`config.mk`:
```
export PLATFORM = asap7
export DESIGN_NAME = global_demux_wr
export DESIGN_NICKNAME = d
export VERILOG_FILES = /design/src/rtl/global_demux_wr.sv
export SDC_FILE = /design/constraint.sdc
export NUM_CORES = 1
export LEC_CHECK = 0
export ABC_AREA = 1
export ABC_CLOCK_PERIOD_IN_PS = 240
export BUFFER_PORTS_ARGS = -buffer_cell BUFx2_ASAP7_75t_R
export CORE_MARGIN = 1.5
export CORE_UTILIZATION = 42
export CORNER = TC
export CTS_CLUSTER_SIZE = 20
export DETAILED_ROUTE_END_ITERATION = 12
export PLACE_DENSITY = 0.73
export SKIP_CTS_REPAIR_TIMING = 1
export SYNTH_ARGS = -nofsm -noshare
export SYNTH_HDL_FRONTEND = slang
export SYNTH_SLANG_ARGS = --single-unit
```
`constraint.sdc`:
```
# times in ps, capacitances in fF
create_clock -name clk -period 240 [get_ports clk]
set_clock_uncertainty 20 [all_clocks]
set_input_delay 0 -clock clk [delete_from_list [all_inputs] [get_ports clk]]
set_output_delay 0 -clock clk [all_outputs]
set_load 10 [all_outputs]
```
`src/rtl/global_demux_wr.sv`:
```
// ---------------------------------------------------------------------------
// global_demux_wr
//
// Write-side demux that steers one write word from the core store path to
// one of two peripheral write ports (target 0 = GPIO, target 1 = FACT).
// Every port uses a valid/ready handshake. Exactly one transfer is held at a
// time, and a new write can be accepted in the same cycle the held one
// completes, so back-to-back traffic runs at one transfer per cycle.
//
// Optional feature macro: GLOBAL_DEMUX_TIMEOUT_EN
//   Defined   : a stall counter drops a held transfer after TIMEOUT stalled
//               cycles and raises the sticky timeout_err flag.
//   Undefined : HOLD waits indefinitely, timeout_err is tied low and err_clr
//               is ignored.
//
// Parameters:
//   WIDTH    data width in bits
//   TIMEOUT  stalled HOLD cycles before a transfer is dropped (>= 1)
//
// Ports:
//   clk          rising-edge clock
//   rst          synchronous, active-high reset
//   in_valid     core presents a write
//   in_ready     demux accepts the write this cycle
//   s            target select, sampled on acceptance (0 = GPIO, 1 = FACT)
//   d            write data
//   out0_valid   write pending to target 0
//   out0_ready   target 0 accepts
//   y0           data to target 0 (zero when not selected)
//   out1_valid   write pending to target 1
//   out1_ready   target 1 accepts
//   y1           data to target 1 (zero when not selected)
//   busy         a transfer is held
//   err_clr      clears timeout_err
//   timeout_err  sticky flag: a held transfer was dropped
// ---------------------------------------------------------------------------
module global_demux_wr #(
  parameter int WIDTH   = 8,
  parameter int TIMEOUT = 16
) (
  input  logic             clk,
  input  logic             rst,
  input  logic             in_valid,
  output logic             in_ready,
  input  logic             s,
  input  logic [WIDTH-1:0] d,
  output logic             out0_valid,
  input  logic             out0_ready,
  output logic [WIDTH-1:0] y0,
  output logic             out1_valid,
  input  logic             out1_ready,
  output logic [WIDTH-1:0] y1,
  output logic             busy,
  input  logic             err_clr,
  output logic             timeout_err
);

  typedef enum logic {
    IDLE = 1'b0,
    HOLD = 1'b1
  } state_t;

  state_t           state;
  state_t           state_nxt;
  logic             sel_r;
  logic             sel_nxt;
  logic [WIDTH-1:0] data_r;
  logic [WIDTH-1:0] data_nxt;

  logic             sel_ready;
  logic             in_hold;
  logic             hold_done;
  logic             stalled;
  logic             drop;
  logic             hold_vis;

  // Only the ready of the currently selected target matters; the other
  // target's ready is ignored in every state.
  assign sel_ready = sel_r ? out1_ready : out0_ready;
  assign in_hold   = (state == HOLD);
  assign hold_done = in_hold && sel_ready;
  assign stalled   = in_hold && !sel_ready;

  // The core may hand over a new word when nothing is held, or in the very
  // cycle the held word completes. This depends only on state and the
  // selected ready, never on in_valid, so no combinational loop can form
  // through the core's handshake logic.
  assign in_ready = !rst && ((state == IDLE) || hold_done);

`ifdef GLOBAL_DEMUX_TIMEOUT_EN
  localparam int CW = $clog2(TIMEOUT + 1);

  logic [CW-1:0] stall_cnt;
  logic [CW-1:0] stall_inc;
  logic          err_r;

  // The drop fires on the edge where the counter would reach TIMEOUT, so the
  // dropped transfer's valid is visible for exactly TIMEOUT cycles.
  assign stall_inc = stall_cnt + 1'b1;
  assign drop      = stalled && (stall_inc == CW'(TIMEOUT));

  // Stall counter: counts consecutive stalled HOLD cycles. It restarts on
  // completion, on a new capture, on a drop and whenever the demux is idle.
  always_ff @(posedge clk) begin
    if (rst) begin
      stall_cnt <= '0;
    end else if (stalled && !drop) begin
      stall_cnt <= stall_inc;
    end else begin
      stall_cnt <= '0;
    end
  end

  // Sticky error flag. A timeout in the same cycle as err_clr wins so that
  // a drop can never be lost to a concurrent clear.
  always_ff @(posedge clk) begin
    if (rst) begin
      err_r <= 1'b0;
    end else if (drop) begin
      err_r <= 1'b1;
    end else if (err_clr) begin
      err_r <= 1'b0;
    end
  end

  assign timeout_err = err_r;
`else
  localparam int unused_timeout = TIMEOUT;

  logic unused_err_clr;

  assign unused_err_clr = err_clr;
  assign drop           = 1'b0;
  assign timeout_err    = 1'b0;
`endif

  // State register plus the held select and data. Reset discards any held
  // transfer silently; the error flag is handled separately above.
  always_ff @(posedge clk) begin
    if (rst) begin
      state  <= IDLE;
      sel_r  <= 1'b0;
      data_r <= '0;
    end else begin
      state  <= state_nxt;
      sel_r  <= sel_nxt;
      data_r <= data_nxt;
    end
  end

  // Next-state logic. sel/data only move on an accepted write, so they stay
  // frozen for the whole of a stalled HOLD.
  always_comb begin
    state_nxt = state;
    sel_nxt   = sel_r;
    data_nxt  = data_r;
    unique case (state)
      IDLE: begin
        if (in_valid) begin
          sel_nxt   = s;
          data_nxt  = d;
          state_nxt = HOLD;
        end
      end
      HOLD: begin
        if (sel_ready) begin
          if (in_valid) begin
            sel_nxt   = s;
            data_nxt  = d;
            state_nxt = HOLD;
          end else begin
            state_nxt = IDLE;
          end
        end else if (drop) begin
          state_nxt = IDLE;
        end
      end
      default: begin
        state_nxt = IDLE;
      end
    endcase
  end

  // Output decode. Outputs come from registered state, so valid/data appear
  // the cycle after acceptance. They are also masked while rst is high so
  // nothing leaks to the targets during the reset cycle itself.
  assign hold_vis   = in_hold && !rst;
  assign busy       = hold_vis;
  assign out0_valid = hold_vis && !sel_r;
  assign out1_valid = hold_vis && sel_r;
  assign y0         = out0_valid ? data_r : '0;
  assign y1         = out1_valid ? data_r : '0;

`ifndef SYNTHESIS
  // At most one target may see a pending write.
  a_onehot_valid : assert property (@(posedge clk) !(out0_valid && out1_valid));

  // A stalled transfer must keep its target and data untouched.
  a_stall_stable : assert property (@(posedge clk) disable iff (rst)
    (stalled && !drop) |=> ($stable(data_r) && $stable(sel_r)));
`endif

endmodule

```
## Word-level counts from Yosys, hierarchy flattened

Cells that the tools add are included.

| storage, ports and cells | value |
|---|---|
| memories kept | 0 |
| flip-flop bits (word level) | 10 |
| word-level logic and storage cells | 25 |
| input port bits | 15 |
| latch bits | 0 |
| memory bits (read-only) | 0 |
| memory bits (writable) | 0 |

| operators by class | value |
|---|---|
| $add $sub $neg | 0 |
| bitwise logic cells | 1 |
| magnitude comparators | 0 |
| shifts and indexed selects | 0 |
| eq/ne operators | 1 |
| divide/modulo/power cells | 0 |
| mux-type cells | 12 |
| multipliers | 0 |
| reductions and logical operators | 8 |

Operators with widths:

| kind | number |
|---|---|
| $mux W8 | 4 |
| $pmux W8 S2 | 1 |
| $logic_and A1 B1 Y1 | 5 |
| $mux W1 | 5 |
| $pmux W1 S2 | 2 |
| $logic_not A1 Y1 | 2 |
| $ne A2 B1 Y1 const B | 1 |
| $logic_or A1 B1 Y1 | 1 |
| $not A1 Y1 | 1 |

## Depth between registers and ports, before layout

Gate-level depths: netlist (run 1).

| depth | value |
|---|---|
| word-level depth | 4 |
| gate-level depth with buffers | 6 |

## Worst setup path after synthesis (run 1)

Ideal clock, no wire load.

| timing path | value |
|---|---|
| kind | register to output |
| start point | reg state (netlist: in_hold) |
| end point | out y0[5] |
| arrival | 209.4 ps |
| required time | 220.0 ps |
| cell stages (with the launch flop) | 4 |
| setup slack | 10.6 ps |
| buffers on the path | 1 |
| cell sequence | DFFHQNx1 > NOR2x1 > BUFx3 > AND3x1 |

| on the way | value |
|---|---|
| word-level cells in the longest chain between the ends | 3 |

RTL lines:

| item | RTL line | source |
|---|---|---|
| start, declared | 63 | `state_t state;` |
| start signal, assigned | 145 | `state <= state_nxt;` |
| $logic_and A1 B1 Y1 | 187 | `assign hold_vis = in_hold && !rst;` |
| named net busy | 53 | `output logic busy,` |
| $logic_and A1 B1 Y1 | 189 | `assign out0_valid = hold_vis && !sel_r;` |
| $mux W8 | 191 | `assign y0 = out0_valid ? data_r : '0;` |
| end, declared | 49 | `output logic [WIDTH-1:0] y0,` |

The timed path passes the listed nets, and every way through them passes these cells.

## Worst setup path after layout (run 1)

| timing path | value |
|---|---|
| start point | reg sel_r |
| end point | out in_ready |

| on the way | value |
|---|---|
| word-level cells in the longest chain between the ends | 4 |

RTL lines:

| item | RTL line | source |
|---|---|---|
| start, declared | 65 | `logic sel_r;` |
| start signal, assigned | 146 | `sel_r <= sel_nxt;` |
| $mux W1 | 79 | `assign sel_ready = sel_r ? out1_ready : out0_ready;` |
| $logic_and A1 B1 Y1 | 81 | `assign hold_done = in_hold && sel_ready;` |
| $logic_or A1 B1 Y1 | 88 | `assign in_ready = !rst && ((state == IDLE) \|\| hold_done);` |
| $logic_and A1 B1 Y1 | 88 |  |
| end, declared | 44 | `output logic in_ready,` |

No other way between the ends.

==> flow_metrics.env, run 1 <==
export IMPL_status="finished, final reports clean"
export IMPL_synth_distinct_cells=15
export IMPL_viasPerCell=4.815
export IMPL_rr_startpoint="sel_r"
export IMPL_grt_max_degree=20
export IMPL_start_util_pct=44.68
export IMPL_ys_ff_latch=10
export IMPL_max_freq_ghz=4.211
export IMPL_syn_area_um2=9.856
export IMPL_synth_most_common_cell="INVx1"
export IMPL_setup_viol=0
export IMPL_htree_levels=1
export IMPL_endpoint_kind="output port"
export IMPL_fin_crit_ps=237.5
export IMPL_cp_num_buf_inv=2
export IMPL_ir_drop_mv=4.795
export IMPL_synthFlopType="DFFHQNx1"
export IMPL_postLayoutCoreUtil_pct=71.65
export IMPL_wl_um=213
export IMPL_rr_endpoint="data_r[6]"
export IMPL_synth_common_cells="19 x INVx1, 16 x AND3x1, 11 x AND2x2, 10 x DFFHQNx1"
export IMPL_tightestPinTransition_ps=64.03
export IMPL_cts_tree="done"
export IMPL_io_pin_count=36
export IMPL_grt_pass1_vias=829
export IMPL_core_um2=22.06
export IMPL_gp_congestion=0.4606
export IMPL_synth_comb_area_leader="simple AND/OR/NAND/NOR gates"
export IMPL_syn_nets=103
export IMPL_final_hold_viol_count=0
export IMPL_clockBufferDepth=2
export IMPL_cts_root_buf="BUFx2"
export IMPL_rsz0062_at_grt="yes"
export IMPL_path_cells="BUFx3 -> AOI21x1 -> NAND2x1 -> AND2x2 -> BUFx6f"
export IMPL_drt_m2_wl_um=70
export IMPL_die_area_um2=61.53
export IMPL_overflow=0
export IMPL_grt_use_total_pct=4.166
export IMPL_drt_wirelength_per_cell_um=1.158
export IMPL_rows=17
export IMPL_cp_required_ps=220
export IMPL_worst_r2r_path_depth=6
export IMPL_synth_async_reset_ratio_pct=0
export IMPL_drtAntennaViolNets=0
export IMPL_power_w=0.0001485
export IMPL_startpoint="sel_r"
export IMPL_yosys_warnings=1
export IMPL_synth_top_area_share_pct=29.59
export IMPL_fp_dieH_um=7.844
export IMPL_critical_path_top_delay_family="flip-flops"
export IMPL_synth_fa_ha_area_share_pct=0
export IMPL_drive_gt1_share_pct=60.00
export IMPL_fin_nets=166
export IMPL_drc=0
export IMPL_clock_latency_ps=40
export IMPL_wl_m3_um=108
export IMPL_crit_path_end="in_ready"
export IMPL_path_max_fanout=5
export IMPL_ff2ff_setup_slack_ps=9
export IMPL_post_synth_and_or_nand_nor_area_fraction_pct=41.42
export IMPL_syn_avg_cell_area_um2=0.1120
export IMPL_worst_endpoint_arrival_ps=217
export IMPL_synth_cells=88
export IMPL_clk_pin_slew_ps=21
export IMPL_clock_sinks=10
export IMPL_m4_wirelength_um=11
export IMPL_synth_compound_area_share_pct=14.20
export IMPL_syn2layout_area_growth_pct=60.36
export IMPL_critPathLaunchType="register"
export IMPL_slowest_stage="DFFHQNx1"
export IMPL_max_stage_delay_ps=70
export IMPL_cap_violations=0
export IMPL_seq_area_frac_synth_pct=29.59
export IMPL_slew_limit_headroom_pct=79.99
export IMPL_synth_xor_area_share_pct=0
export IMPL_vias=886
export IMPL_grt_pass1_wl_um=320
export IMPL_dp_slack_ps=11.37
export IMPL_cp_depth=5
export IMPL_path_class="register to output port"
export IMPL_min_path_type="input port to register"
export IMPL_p_per_area_nw_per_um2=9393
export IMPL_hpwl_um=166
export IMPL_post_route_period_util_pct=98.95
export IMPL_cts_buffers=3
export IMPL_portBuffers=33
export IMPL_leakage_nw=15.19
export IMPL_maxSlewViolCount=0
export IMPL_layout_setup_ws_ps=2.526
export IMPL_n_antenna_cell=0
export IMPL_synth_top_area_cell="DFFHQNx1"
export IMPL_dieWidth_um=7.844
export IMPL_dr_pass1_iters=2
export IMPL_synthTopCellsByArea="DFFHQNx1 30%, AND3x1 14%, NOR2x2 13%, OAI21x1 11%, AND2x2 9.8%"
export IMPL_drtIter0Drc=1
[worst min path at each step]
stage	start	endpoint	slack [ps]	cells past startpoint
after floorplan	rst	in_hold	-25	1
after global placement	rst	in_hold	-3	2
after detailed placement	rst	in_hold	-2	2
after CTS	rst	in_hold	-49	2
after global routing	rst	data_r[5]	3	5
final	rst	data_r[1]	2	5
[through the flow]
stage / cells / hold WS (ps) / TNS (ps) / cell area, um2
after global routing: 184 / 3.327 / -6.894 / 15.80
after floorplan: 88 / -25.29 / 0 / 9.856
after global placement: 154 / -2.957 / 0 / 13.14
after CTS: 158 / -48.59 / -105.8 / 13.47
after detailed placement: 154 / -2.403 / 0 / 13.14
final: 184 / 1.833 / 0 / 15.80
[per-layer routing]
layer	GRT usage [%]	vias to the layer above	share of wire, %
M2	6.964	424	33
M4	1.445	28	5.2
M3	8.641	46	51
M1	-	388	-
M6	0	0	0
M5	3.429	0	11
M7	0	-	0
[power breakdown]
part | total, W | switching, W | leakage, nW | internal, W
sequential | 0.0000557 | 0.00000181 | 2.27 | 0.0000539
clock | 0.0000380 | 0.0000176 | 0.341 | 0.0000204
combinational | 0.0000548 | 0.0000317 | 12.6 | 0.0000231
total | 0.000148 | 0.0000511 | 15.2 | 0.0000973
[cell families after synthesis]
group	Yosys count
buffers and inverters	25
flip-flops	10
AND/OR/NAND/NOR	40
AO/OA/AOI/OAI	12
other	1
[cell type report]
class	instances	area [um2]
Timing Repair Buffer	63	5.132
Multi-Input combinational cell	52	5.482
Sequential cell	10	2.916
Clock buffer	4	0.3353
Tie cell	1	0.04374
Tap cell	34	0.9914
Fill cell	128	6.255
Inverter	20	0.9040
[layout by cell type, fill, tap and decap left out, drive strengths merged]
cell     n
AND3    16
NAND2    2
AND2    12
INV     20
DFFHQN  10
BUF     67
AOI21    3
TIELO    1
OAI21    9
NOR2    10
[tightest hold or removal path, stage by stage]
cell	delay (ps)
BUFx2	13
BUFx2	19
INVx2	20
OAI21x1	14
NOR2x2	9
[sequential cells by signal, summed over array words and instances, names as in the netlist]
signal,count
sel_r,1
data_r,8
in_hold,1
Power figures use the tool's default switching activity.
==> inputs of run 2 (changes only) <==
BUFFER_PORTS_ARGS = not set   (was -buffer_cell BUFx2_ASAP7_75t_R)
DONT_BUFFER_PORTS = 1   (was not set)
PLACE_DENSITY = not set   (was 0.73)
SKIP_LAST_GASP = 1   (was not set)
==> flow_metrics.env, run 2 (same netlist as run 1, synthesis figures left out) <==
export IMPL_postLayoutCoreUtil_pct=73.83
export IMPL_wl_m3_um=116
export IMPL_clk_pin_slew_ps=19
export IMPL_clockBufferDepth=2
export IMPL_fin_setup_tns_ps=0
export IMPL_n_antenna_cell=0
export IMPL_worst_endpoint_arrival_ps=213
export IMPL_fin_crit_ps=233.0
export IMPL_syn2layout_area_growth_pct=65.24
export IMPL_fp_dieH_um=7.844
export IMPL_min_path_type="input port to register"
export IMPL_use_m3_pct=8.225
export IMPL_whs_path_depth=5
export IMPL_clock_sinks=10
export IMPL_path_max_fanout=13
export IMPL_tightestPinTransition_ps=64.28
export IMPL_drc=0
export IMPL_io_pin_count=36
export IMPL_cts_tree="done"
export IMPL_cts_root_buf="BUFx2"
export IMPL_gp_congestion=0.4709
export IMPL_use_m2_pct=7.099
export IMPL_critPathLaunchType="register"
export IMPL_max_freq_ghz=4.292
export IMPL_grt_pass1_vias=727
export IMPL_final_hold_viol_count=1
export IMPL_core_um2=22.06
export IMPL_path_class="register to output port"
export IMPL_design_area_um2=16.29
export IMPL_final_common_cell="BUFx2"
export IMPL_maxSlewViolCount=0
export IMPL_setup_viol=0
export IMPL_failed_checks="negative hold slack"
export IMPL_slew_limit_headroom_pct=79.91
export IMPL_cp_required_ps=220
export IMPL_drt_m2_wl_um=71
export IMPL_fin_nets=161
export IMPL_dieWidth_um=7.844
export IMPL_leakage_nw=17.81
export IMPL_die_area_um2=61.53
export IMPL_m4_usage_pct=2.546
export IMPL_regMostFlops="data_r"
export IMPL_post_route_period_util_pct=97.07
export IMPL_largest_register_ffs=8
export IMPL_clock_latency_ps=39
export IMPL_placed_cell_area_um2=13.21
export IMPL_wl_um=230
export IMPL_grt_use_total_pct=4.215
export IMPL_overflow=0
export IMPL_status="finished, violations left"
export IMPL_cts_buffers=3
export IMPL_grt_pass1_wl_um=309
export IMPL_endpoint_kind="output port"
export IMPL_p_per_area_nw_per_um2=8588
export IMPL_m4_wirelength_um=20
export IMPL_hold_worst_slack_ps=-0.4269
export IMPL_rsz0062_at_grt="no"
export IMPL_drt_wirelength_per_cell_um=1.292
export IMPL_drtAntennaViolNets=0
export IMPL_worst_r2r_path_depth=6
export IMPL_vias=863
export IMPL_dr_pass1_iters=2
export IMPL_htree_levels=1
export IMPL_start_util_pct=44.68
export IMPL_fill_cells=128
export IMPL_rows=17
export IMPL_layout_common_cells="37 x BUFx2, 19 x INVx1, 19 x BUFx6f, 16 x AND3x1, 11 x AND2x2"
export IMPL_ir_drop_mv=3.244
export IMPL_hpwl_um=168.1
export IMPL_grt_max_degree=19
export IMPL_cap_violations=0
export IMPL_grt_most_used_layer="M3"
export IMPL_viasPerCell=4.848
export IMPL_drtIter0Drc=1
export IMPL_drive_gt1_share_pct=58.33
export IMPL_portBuffers=0
[run 2: cell count changes in the layout (fill, tap and decap cells not counted)]
| cell | change |
|---|---|
| BUFx6f | +16 |
| BUFx2 | -6 |
| NOR2x1 | -1 |
| INVx2 | -1 |
| INVx1 | +1 |
| BUFx3 | -14 |
| BUFx4f | -2 |
| NOR2x2 | +1 |
[run 2: power breakdown]
group	leakage (nW)	switching, W	total, W	internal, W
Combinational	15.3	0.0000317	0.0000550	0.0000232
Sequential	2.27	0.00000178	0.0000558	0.0000540
Clock	0.205	0.0000163	0.0000291	0.0000129
Total	17.8	0.0000498	0.000140	0.0000901
[run 2: path summary, 6_finish.rpt]
kind	start	slack (ps)	to
hold reg to reg	data_r[0]	52	data_r[0]
hold / removal	out0_ready	-0.4	data_r[0]
setup / recovery	in_hold	7	y1[5]
setup reg to reg	sel_r	14	data_r[2]
[run 2: final cells by class]
type                            instances  area (um2)  share of cell area (%)
Timing Repair Buffer                   58       5.686                   34.91
Multi-Input combinational cell         52       5.540                   34.02
Sequential cell                        10       2.916                   17.91
Tap cell                               34      0.9914                   6.088
Inverter                               20      0.8894                   5.461
Clock buffer                            3      0.2187                   1.343
Tie cell                                1     0.04374                  0.2686
[run 2: critical path, cell delays in order (launching register included)]
cell,delay [ps]
DFFHQNx1,63
NOR2x2,25
BUFx6f,27
AND3x1,30
BUFx6f,24
[run 2: through the flow]
step / std cells / setup WS (ps) / power (W) / hold slack (ps)
6_report: 178 / 7.026 / 0.0001399 / -0.4269
5_1_grt: 178 / 0.4370 / 0.0001444 / 1.012
4_1_cts: 141 / -6.397 / 0.0001288 / -70.17
3_5_place_dp: 138 / 11.01 / 0.0001006 / -24.54
3_3_place_gp: 138 / 14.02 / 0.00009992 / -24.92
2_1_floorplan: 88 / 10.56 / 0.00009477 / -25.29
[run 2: per-layer routing]
metal  part of all wire (%)  up-vias
M7                        0        -
M6                        0        0
M5                      9.1        0
M4                      8.7       27
M3                       50       53
M2                       31      406
M1                        -      377
==> inputs of run 3 (changes only) <==
ABC_CLOCK_PERIOD_IN_PS = not set   (was 240)
GPL_TIMING_DRIVEN = 0   (was not set)
PLACE_DENSITY_LB_ADDON = 0.25   (was not set)
==> flow_metrics.env, run 3 (same netlist as run 1, synthesis figures left out) <==
export IMPL_setup_viol=0
export IMPL_largest_register_ffs=8
export IMPL_core_um2=22.06
export IMPL_path_class="register to output port"
export IMPL_htree_levels=1
export IMPL_grt_pass1_wl_um=306
export IMPL_overflow=0
export IMPL_syn2layout_area_growth_pct=53.55
export IMPL_critPathLaunchType="register"
export IMPL_cp_required_ps=220
export IMPL_grt_use_total_pct=4.189
export IMPL_final_hold_viol_count=0
export IMPL_vias=833
export IMPL_whs_path_depth=5
export IMPL_placed_cell_area_um2=10.85
export IMPL_dieWidth_um=7.844
export IMPL_seqPwrFrac_pct=37.4
export IMPL_leakage_nw=13.62
export IMPL_grt_max_degree=11
export IMPL_drt_wirelength_per_cell_um=1.421
export IMPL_p_per_area_nw_per_um2=9806
export IMPL_viasPerCell=5.079
export IMPL_gp_congestion=0.4634
export IMPL_hold_start="rst"
export IMPL_postLayoutCoreUtil_pct=68.61
export IMPL_switching_share_pct=35.36
export IMPL_path_max_fanout=10
export IMPL_maxSlewViolCount=0
export IMPL_ir_drop_mv=3.543
export IMPL_drive_gt1_share_pct=66.15
export IMPL_cts_buffers=3
export IMPL_wl_um=233
export IMPL_rows=17
export IMPL_clock_sinks=10
export IMPL_tightestPinTransition_ps=64.92
export IMPL_combPwrFrac_pct=36.8
export IMPL_clkPwrFrac_pct=25.9
export IMPL_status="finished, final reports clean"
export IMPL_max_freq_ghz=4.218
export IMPL_netSwitchingPower_w=0.00005247
export IMPL_worst_r2r_path_depth=6
export IMPL_drc=0
export IMPL_drtIter0Drc=10
export IMPL_cp_num_buf_inv=2
export IMPL_ff2ff_setup_slack_ps=12
export IMPL_cap_violations=0
export IMPL_fin_crit_ps=237.1
export IMPL_min_path_type="input port to register"
export IMPL_final_common_cell="BUFx2"
export IMPL_rsz0062_at_grt="yes"
export IMPL_grt_pass1_vias=723
export IMPL_die_area_um2=61.53
export IMPL_portBuffers=0
export IMPL_slew_limit_headroom_pct=79.71
export IMPL_max_stage_delay_ps=59
export IMPL_fp_dieH_um=7.844
export IMPL_post_route_period_util_pct=98.78
export IMPL_drtAntennaViolNets=0
export IMPL_clock_latency_ps=40
export IMPL_cts_root_buf="BUFx2"
export IMPL_hold_end="data_r[7]"
export IMPL_hpwl_um=161.6
export IMPL_endpoint_kind="output port"
export IMPL_clockBufferDepth=2
export IMPL_path_cells="INVx1 -> BUFx2 -> AND3x2"
export IMPL_io_pin_count=36
export IMPL_design_area_um2=15.13
export IMPL_worst_endpoint_arrival_ps=217
export IMPL_rr_startpoint="sel_r"
export IMPL_critical_path_top_delay_family="buffers and inverters"
export IMPL_dr_pass1_iters=2
export IMPL_regMostFlops="data_r"
export IMPL_start_util_pct=44.68
export IMPL_rr_endpoint="data_r[0]"
export IMPL_n_antenna_cell=0
export IMPL_slowest_stage="DFFHQNx1"
export IMPL_clk_pin_slew_ps=21
export IMPL_cts_tree="done"
export IMPL_fin_nets=146
export IMPL_p_int_w=0.00009592
export IMPL_layout_common_cells="39 x BUFx2, 19 x INVx1, 11 x AND2x2, 10 x NOR2x2, 10 x DFFHQNx1"
-- run 3: cell type report --
type / instances / area (um2)
Clock buffer: 4 / 0.3353
Sequential cell: 10 / 2.916
Buffer: 5 / 0.5832
Tie cell: 1 / 0.04374
Inverter: 20 / 0.8894
Tap cell: 34 / 0.9914
Multi-Input combinational cell: 52 / 6.488
Timing Repair Buffer: 38 / 2.887
Fill cell: 133 / 6.926
-- run 3: tightest hold or removal path: cells and delay by family --
family	cells	cell delay, ps
AOI/OAI and AO/OA	1	14
and+or+nand+nor	1	9
buffers and inverters	3	52
-- run 3: metrics by stage --
stage	hold WS [ps]	TNS, ps	power [W]	worst slack [ps]	cells
floorplan	-25.29	0	0.00009477	10.56	88
global placement	-24.93	-43.65	0.00009720	-7.218	122
detailed placement	-24.51	-45.49	0.00009761	-7.440	122
CTS	-71.42	-478.8	0.0001347	-55.71	126
global route	1.747	-13.86	0.0001533	-4.961	164
finish	1.137	0	0.0001484	2.936	164
-- run 3: power groups by stage --
stage / sequential [W] / combinational (W) / clock (W)
CTS: 0.0000553 / 0.0000405 / 0.0000389
floorplan: 0.0000570 / 0.0000378 / 0
detailed placement: 0.0000571 / 0.0000405 / 0
global route: 0.0000555 / 0.0000570 / 0.0000408
global placement: 0.0000571 / 0.0000401 / 0
finish: 0.0000554 / 0.0000545 / 0.0000384
-- run 3: how the worst max path moves through the flow --
stage / start / endpoint / slack, ps / depth (start not counted)
finish: sel_r / y1[6] / 3 / 3
CTS: in_hold / y1[2] / -56 / 3
floorplan: in_hold / y0[5] / 11 / 3
global route: sel_r / y1[6] / -5 / 3
global placement: in_hold / y1[2] / -7 / 3
detailed placement: in_hold / y1[2] / -7 / 3
-- run 3: layer usage --
layer  GRT usage, %  wire length (um)  vias to the layer above
M7                0                 0                        -
M6                0                 0                        0
M5            2.869                21                        0
M4            3.028                25                       26
M3            7.913               118                       52
M2            7.021                68                      407
M1                -                 -                      348
